File: config.mk
export PLATFORM = ihp-sg13g2
export DESIGN_NAME = branch_predictor
export DESIGN_NICKNAME = d
export VERILOG_FILES = /design/src/rtl/branch_predictor.sv
export SDC_FILE = /design/constraint.sdc
export NUM_CORES = 2
export LEC_CHECK = 0
export ABC_CLOCK_PERIOD_IN_PS = 3600
export BUFFER_PORTS_ARGS = -buffer_cell sg13g2_buf_2
export CAP_MARGIN = 10
export CORE_MARGIN = 20
export CORE_UTILIZATION = 50
export DETAILED_ROUTE_END_ITERATION = 8
export PLACE_DENSITY = 0.67
export SLEW_MARGIN = 10
export SYNTH_ARGS = -nofsm -noshare
export SYNTH_HDL_FRONTEND = slang
export SYNTH_SLANG_ARGS = --single-unit
File: constraint.sdc
create_clock -name clk -period 3.6 [get_ports clk]
set_input_delay 0.54 -clock clk [delete_from_list [all_inputs] [get_ports clk]]
set_output_delay 0.54 -clock clk [all_outputs]
set_load 0.1 [all_outputs]
File: src/rtl/branch_predictor.sv
// Direct-mapped branch target buffer with saturating direction counters.
// Combinational lookup, single-edge update, saturating mispredict count.
//
// Ports:
//   clk, rst (async, active-low)
//   lookup_pc -> pred_hit, pred_taken, pred_target
//   update_valid/pc/taken/target/mispredict : resolved branch feedback
//   invalidate : clear every valid bit
//   mispredict_count : saturating 32-bit mispredict counter
module branch_predictor #(
    parameter int XLEN    = 32,
    parameter int ENTRIES = 16,
    parameter int CNT_W   = 2
) (
    input  logic            clk,
    input  logic            rst,
    input  logic [XLEN-1:0] lookup_pc,
    output logic            pred_hit,
    output logic            pred_taken,
    output logic [XLEN-1:0] pred_target,
    input  logic            update_valid,
    input  logic [XLEN-1:0] update_pc,
    input  logic            update_taken,
    input  logic [XLEN-1:0] update_target,
    input  logic            update_mispredict,
    input  logic            invalidate,
    output logic [31:0]     mispredict_count
);

    localparam int IDX_W = $clog2(ENTRIES);
    localparam int TAG_W = XLEN - 2 - IDX_W;

    localparam logic [CNT_W-1:0] CNT_MAX = '1;
    localparam logic [CNT_W-1:0] CNT_ONE = CNT_W'(1);
    localparam logic [CNT_W-1:0] CNT_WT  = CNT_W'(1 << (CNT_W - 1));
    localparam logic [CNT_W-1:0] CNT_WNT = CNT_WT - CNT_ONE;

    logic             r_valid [ENTRIES];
    logic [TAG_W-1:0] r_tag   [ENTRIES];
    logic [XLEN-1:0]  r_tgt   [ENTRIES];
    logic [CNT_W-1:0] r_cnt   [ENTRIES];
    logic [31:0]      r_mcnt;

    logic [IDX_W-1:0] w_lidx;
    logic [TAG_W-1:0] w_ltag;
    logic             w_lhit;
    logic [IDX_W-1:0] w_uidx;
    logic [TAG_W-1:0] w_utag;
    logic             w_uhit;

    assign w_lidx = lookup_pc[IDX_W+1:2];
    assign w_ltag = lookup_pc[XLEN-1:IDX_W+2];
    assign w_lhit = r_valid[w_lidx] && (r_tag[w_lidx] == w_ltag);

    assign w_uidx = update_pc[IDX_W+1:2];
    assign w_utag = update_pc[XLEN-1:IDX_W+2];
    assign w_uhit = r_valid[w_uidx] && (r_tag[w_uidx] == w_utag);

    // Lookup reads registered state only, so a same-cycle update is not seen.
    assign pred_hit    = w_lhit;
    assign pred_taken  = w_lhit && r_cnt[w_lidx][CNT_W-1];
    assign pred_target = w_lhit ? r_tgt[w_lidx] : '0;

    assign mispredict_count = r_mcnt;

    always_ff @(posedge clk or negedge rst) begin
        if (!rst) begin
            for (int i = 0; i < ENTRIES; i++) begin
                r_valid[i] <= 1'b0;
                r_tag[i]   <= '0;
                r_tgt[i]   <= '0;
                r_cnt[i]   <= CNT_WNT;
            end
        end else if (invalidate) begin
            // Simultaneous update is intentionally dropped.
            for (int i = 0; i < ENTRIES; i++) begin
                r_valid[i] <= 1'b0;
            end
        end else if (update_valid) begin
            if (w_uhit) begin
                if (update_taken) begin
                    r_tgt[w_uidx] <= update_target;
                    if (r_cnt[w_uidx] != CNT_MAX) begin
                        r_cnt[w_uidx] <= r_cnt[w_uidx] + CNT_ONE;
                    end
                end else if (r_cnt[w_uidx] != '0) begin
                    r_cnt[w_uidx] <= r_cnt[w_uidx] - CNT_ONE;
                end
            end else if (update_taken) begin
                // Allocate on taken miss, replacing any aliasing entry.
                r_valid[w_uidx] <= 1'b1;
                r_tag[w_uidx]   <= w_utag;
                r_tgt[w_uidx]   <= update_target;
                r_cnt[w_uidx]   <= CNT_WT;
            end
        end
    end

    always_ff @(posedge clk or negedge rst) begin
        if (!rst) begin
            r_mcnt <= '0;
        end else if (update_valid && update_mispredict) begin
            if (r_mcnt != 32'hFFFF_FFFF) begin
                r_mcnt <= r_mcnt + 32'd1;
            end
        end
    end

endmodule

== After elaboration in Yosys (flattened, before gate mapping) ==
Cells that the tools add are included.
Widths: inputs -> output; s select.

* Bits in writable memories: 0
* Memories: 0
* Word-level logic and storage cells: 143
* Bits in latches: 0
* Flip-flop bits (word level): 1008
* Bits in read-only memories: 0

* Add/subtract/negate cells: 3
* Shifts and indexed selects: 0
* Equality and inequality tests: 6
* Div/mod/pow operators: 0
* Mux-type cells: 43
* Multipliers: 0
* $lt $le $gt $ge: 3
* Bitwise logic cells: 8
* Reduce and logical (&&, ||, !) cells: 15

{| class="wikitable"
|+ Operator list
! operator !! number
|-
| $bwmux 512 || 1
|-
| $bwmux 416 || 1
|-
| $mux 32 || 9
|-
| $bmux 26 s4 || 2
|-
| $mux 26 || 5
|-
| $bmux 32 s4 || 1
|-
| $demux 32 s4 || 1
|-
| $demux 26 s4 || 1
|-
| $bwmux 32 || 2
|-
| $mux 16 || 4
|-
| $eq 26x26->1 || 2
|-
| $add 32x1->32 const B || 1
|-
| $ne 32x32->1 const B || 1
|-
| $or 16x16->16 || 2
|-
| $and 16x16->16 || 1
|-
| $bmux 2 s4 || 2
|-
| $not 16->16 || 1
|-
| $ge 5x5->1 const B || 2
|-
| $mux 2 || 5
|-
| $not 4->5 || 2
|-
| $reduce_bool 2->1 || 5
|-
| $bmux 1 s4 || 2
|-
| $demux 2 s4 || 1
|-
| $reduce_and 3->1 || 2
|-
| other kinds (12) || 22
|}

== Logic depth before layout (Yosys ltp) ==
* Depth in word-level cells: 10
* Mapped depth: 18
* Mapped depth without buffers: 10

== Least setup slack after synthesis ==
No wires, ideal clock.

* Path kind: input -> output
* From: in lookup_pc[2]
* To: out pred_target[10]
* Arrival time: 2.903 ns
* Stages on the path: 12
* Path buffers: 6
* Path slack: 0.157 ns
* Cell sequence: buf_1 buf_2 buf_2 buf_2 mux4_1 mux4_1 xor2_1 nor4_1 nand4_1 buf_2 buf_2 nor2b_1

* Cells in the longest elaborated chain, start to end: 7
* Elaborated cells between the ends (all ways): 13
* Classes of those cells: eq/ne: 1; mux: 10; bitwise: 1; reduce/logical: 1

{| class="wikitable"
|+ Ends and longest elaborated chain
! item !! line !! text
|-
| start, declared || 17 || <nowiki>input logic [XLEN-1:0] lookup_pc,</nowiki>
|-
| $not 4->5 (implied by the code) * || 53, 62 ||
|-
| $bmux 26 s4 || 53 || <nowiki>assign w_lhit = r_valid[w_lidx] && (r_tag[w_lidx] == w_ltag);</nowiki>
|-
| $mux 26 (implied by the code) (2 in a row) || 53 ||
|-
| $eq 26x26->1 || 53 ||
|-
| $logic_and 1x1->1 || 53 ||
|-
| $mux 32 * || 62 || <nowiki>assign pred_target = w_lhit ? r_tgt[w_lidx] : '0;</nowiki>
|-
| end, declared || 20 || <nowiki>output logic [XLEN-1:0] pred_target,</nowiki>
|}

Mark *: on every way between the ends. The rest lies on a longest branch, timed or not. The select of a mux whose other input is x is not followed.

== Worst setup path after layout ==
* From: in lookup_pc[2]
* To: out pred_target[1]

Same word-level chain as after synthesis.

==> reports/summary.txt <==
DRT Pass-1 Iters = 4
clock latency on the worst-skew pair = 410 ps
clock sink count = 1008
P_sw = 5.36 mW
area delta synth->final = 14.4%
worst r2r src = r_tag[114]$_DFFE_PN0P_
Sw Share = 17.0%
Seq/Total Area, Yosys = 53.8%
largest family of logic cells by synthesized area = multiplexers
CP dominant cell by count = buf_16
DRC = 0
syn_area_per_cell = 28.0 um^2
DP HPWL = 142000 um
Max stage delay on crit path = 280 ps
post-synthesis simple-gate area fraction = 2.55%
Setup crit start kind = primary input
slowest CP cell = nor4_2
Worst Skew = 13.2 ps
CP Class = primary input to primary output
CP Data Required Time = 3060 ps
total gr overflow = 0
pwr dens = 299 mW/mm^2
FF+latch area = 0.0494 mm^2
Worst-Margin Slew = 804 ps
fin crit period = 3470 ps
maxcap violations = 0
initial antenna violation count = 1
WP buf/inv = 9
CTS Buf Count = 175
vias per inst = 7.79
final design utilization = 58.0%
Initial Utilization = 50.7%
critical path data arrival time = 2930 ps
HP Class = flip-flop to flip-flop
Critical Path Sink Type = primary output
Placer Congestion = 0.501
Yosys reg bits = 1008
Die Height = 469 um
number of global-route vias before repair = 33.5k
die area = 0.220 mm^2
fin cells = 3906
r2r setup slk = 850 ps
CTS clk-pin slew, worst paths = 20 ps
yosys warns = 1
reg2reg path depth = 12
max-fanout violation count = 1
Hold WS = 290 ps
Syn Inst Count = 3284
largest net degree at the start of global routing = 17
Core Rows = 112
peak supply drop = 4820 uV
fin. max-slew vios = 0
slew margin rel. = 67.9%
per-cell routed wire length = 49.2 um
sequential fraction of design power = 56.6%
CP top delay family = buffers and inverters
global-route wire length before repair = 282000 um
Compound-Gate Fraction of Synth Area = 0.859%
critical path, cell by cell = buf_16 > buf_16 > buf_16 > buf_4 > mux4_1 > mux4_1 > xnor2_1 > nand4_1 > nor4_2 > buf_4 > nand4_1 > buf_8 > buf_4 > nor2b_1 > buf_2 > buf_16
initial drt markers = 1588
Tot Pwr = 31.4 mW
GRT Overall Usage = 11.0%
XOR/XNOR Fraction of Synth Area = 1.56%
routed wl Metal4 = 3590 um
combinational share of power = 9.5%
unrepaired setup endpoints after global routing = true
multi-input logic area = 0.0384 mm^2
CTS root buf = buf_16
synthesized cell area = 0.0919 mm^2
Vias = 30.4k
outcome = finished with violations
final setup fails = 0
die width = 469 um
failing checks = max-fanout violations
Detail Route Antenna Nets = 0
detailed-route wire length = 192000 um
Hold Path Sink = mispredict_count[19]$_DFFE_PN0P_
fraction of layout cells with a size suffix above 1 = 14.2%
Cell variety after synth = 31
hold-critical path depth = 1
# port buffers = 163
WL Metal3 = 85800 um
Most used DFF post-synth = dfrbpq_1
Synth Net Count = 3386
Leakage = 5680 nW
fillers = 8333
clock power share = 34.0%
htree depth = 5
# Taps = 0
Metal2 WL = 103000 um
placed cell count = 3735
Core ar. = 0.181 mm^2
CP Max Fanout = 7
mux share of post-synthesis cell area = 36.7%
Hold Violations, Final = 0
period utilisation layout = 96.3%
Max Freq = 288 MHz
Hold Startpoint = mispredict_count[19]$_DFFE_PN0P_
Internal = 26.1 mW
# diodes = 0
I/O pins = 168
Clock Tree Buf Depth = 4
CTS tree = built
Setup TNS = 0 ps
nets@finish = 4008
R2R Path End = r_tag[48]$_DFFE_PN0P_
[flip-flops by register name (all words and copies together), names as in the netlist]
name and cells:
r_tgt 512, r_tag 416, mispredict_count 32, r_cnt 32, r_valid 16
[timing repair]
| item | in CTS | in global routing |
|---|---|---|
| pin swaps | 10 | 3 |
| resized for setup | 48 | 11 |
| setup buffers | 2 | 1 |
| endpoints found under the setup margin | 34 | 34 |
| hold buffers | 0 | 0 |
[metal layers]
metal / global-route usage, % / part of all wire [%] / vias to the layer above
Metal3: 17.9 / 45 / 524
Metal5: 0 / 0.025 / -
Metal1: - / - / 14700
Metal4: 0.216 / 1.9 / 4
Metal2: 26.9 / 53 / 15200
[power by group through the flow]
| stage | clock network, mW | registers, mW | logic [mW] |
|---|---|---|---|
| 6_report | 10.7 | 17.8 | 2.98 |
| 5_1_grt | 11.1 | 17.9 | 3.16 |
| 4_1_cts | 10.7 | 17.8 | 2.97 |
| 3_5_place_dp | 0 | 17.9 | 2.92 |
| 3_3_place_gp | 0 | 17.8 | 2.85 |
| 2_1_floorplan | 0 | 17.7 | 2.17 |
[area by class of cell]
cell class                 instances  share of cell area (%)
inverter                          28                   0.148
sequential                      1008                    47.0
timing repair buffer             835                    8.76
multi-input combinational       1858                    36.5
clock buffer                     177                    7.64
[worst max-delay path by stage]
stage | depth (start not counted) | slack [ps] | from | to
global placement | 16 | -400 | lookup_pc[2] | pred_target[6]
floorplan | 12 | 160 | lookup_pc[2] | pred_target[10]
detailed placement | 15 | -420 | lookup_pc[2] | pred_target[6]
CTS | 15 | 4 | lookup_pc[3] | pred_target[24]
global route | 15 | -110 | lookup_pc[2] | pred_target[23]
finish | 16 | 130 | lookup_pc[2] | pred_target[1]
[cells in the mapped netlist (4+ instances only)]
library cell,count,area share (%)
a21oi_1,5,0.049
xnor2_1,64,1.0
mux4_1,404,17
nand2b_1,13,0.13
dfrbpq_1,1008,54
mux2_1,1008,20
nand3_1,19,0.19
nand4_1,21,0.25
buf_4,26,0.41
a22oi_1,4,0.047
nor2b_1,42,0.41
and4_1,7,0.11
nand2_1,83,0.66
buf_2,65,0.64
inv_1,26,0.15
o21ai_1,71,0.70
buf_8,30,0.77
buf_1,257,2.0
and2_1,6,0.059
nor2_1,29,0.23
buf_16,12,0.59
xor2_1,35,0.55
nor3_1,18,0.18
nor4_1,17,0.20
[cells by family after synthesis]
family / after synthesis
muxes: 1412
AOI/OAI and AO/OA: 84
and+or+nand+nor: 263
xor gates and xnor gates: 99
DFF: 1008
buffers and inverters: 418
[layout by cell type (no fill, tap or decap), types with 21 or more instances in the layout]
master / n
mux2_1: 1008
dfrbpq_1: 1008
buf_1: 490
mux4_1: 404
buf_16: 220
buf_2: 215
nand2_1: 83
o21ai_1: 71
xnor2_1: 64
buf_8: 54
xor2_1: 35
buf_4: 33
nor2_1: 29
nor2b_2: 28
inv_1: 26
nand4_1: 21
[per-stage QoR]
| step | setup slack (ps) | area, um^2 |
|---|---|---|
| 2_1_floorplan | 157 | 91900 |
| 3_3_place_gp | -401 | 96700 |
| 3_5_place_dp | -423 | 96700 |
| 4_1_cts | 3.93 | 105000 |
| 5_1_grt | -110 | 105000 |
| 6_report | 134 | 105000 |
Note: power is estimated with default switching activity, not from simulation.
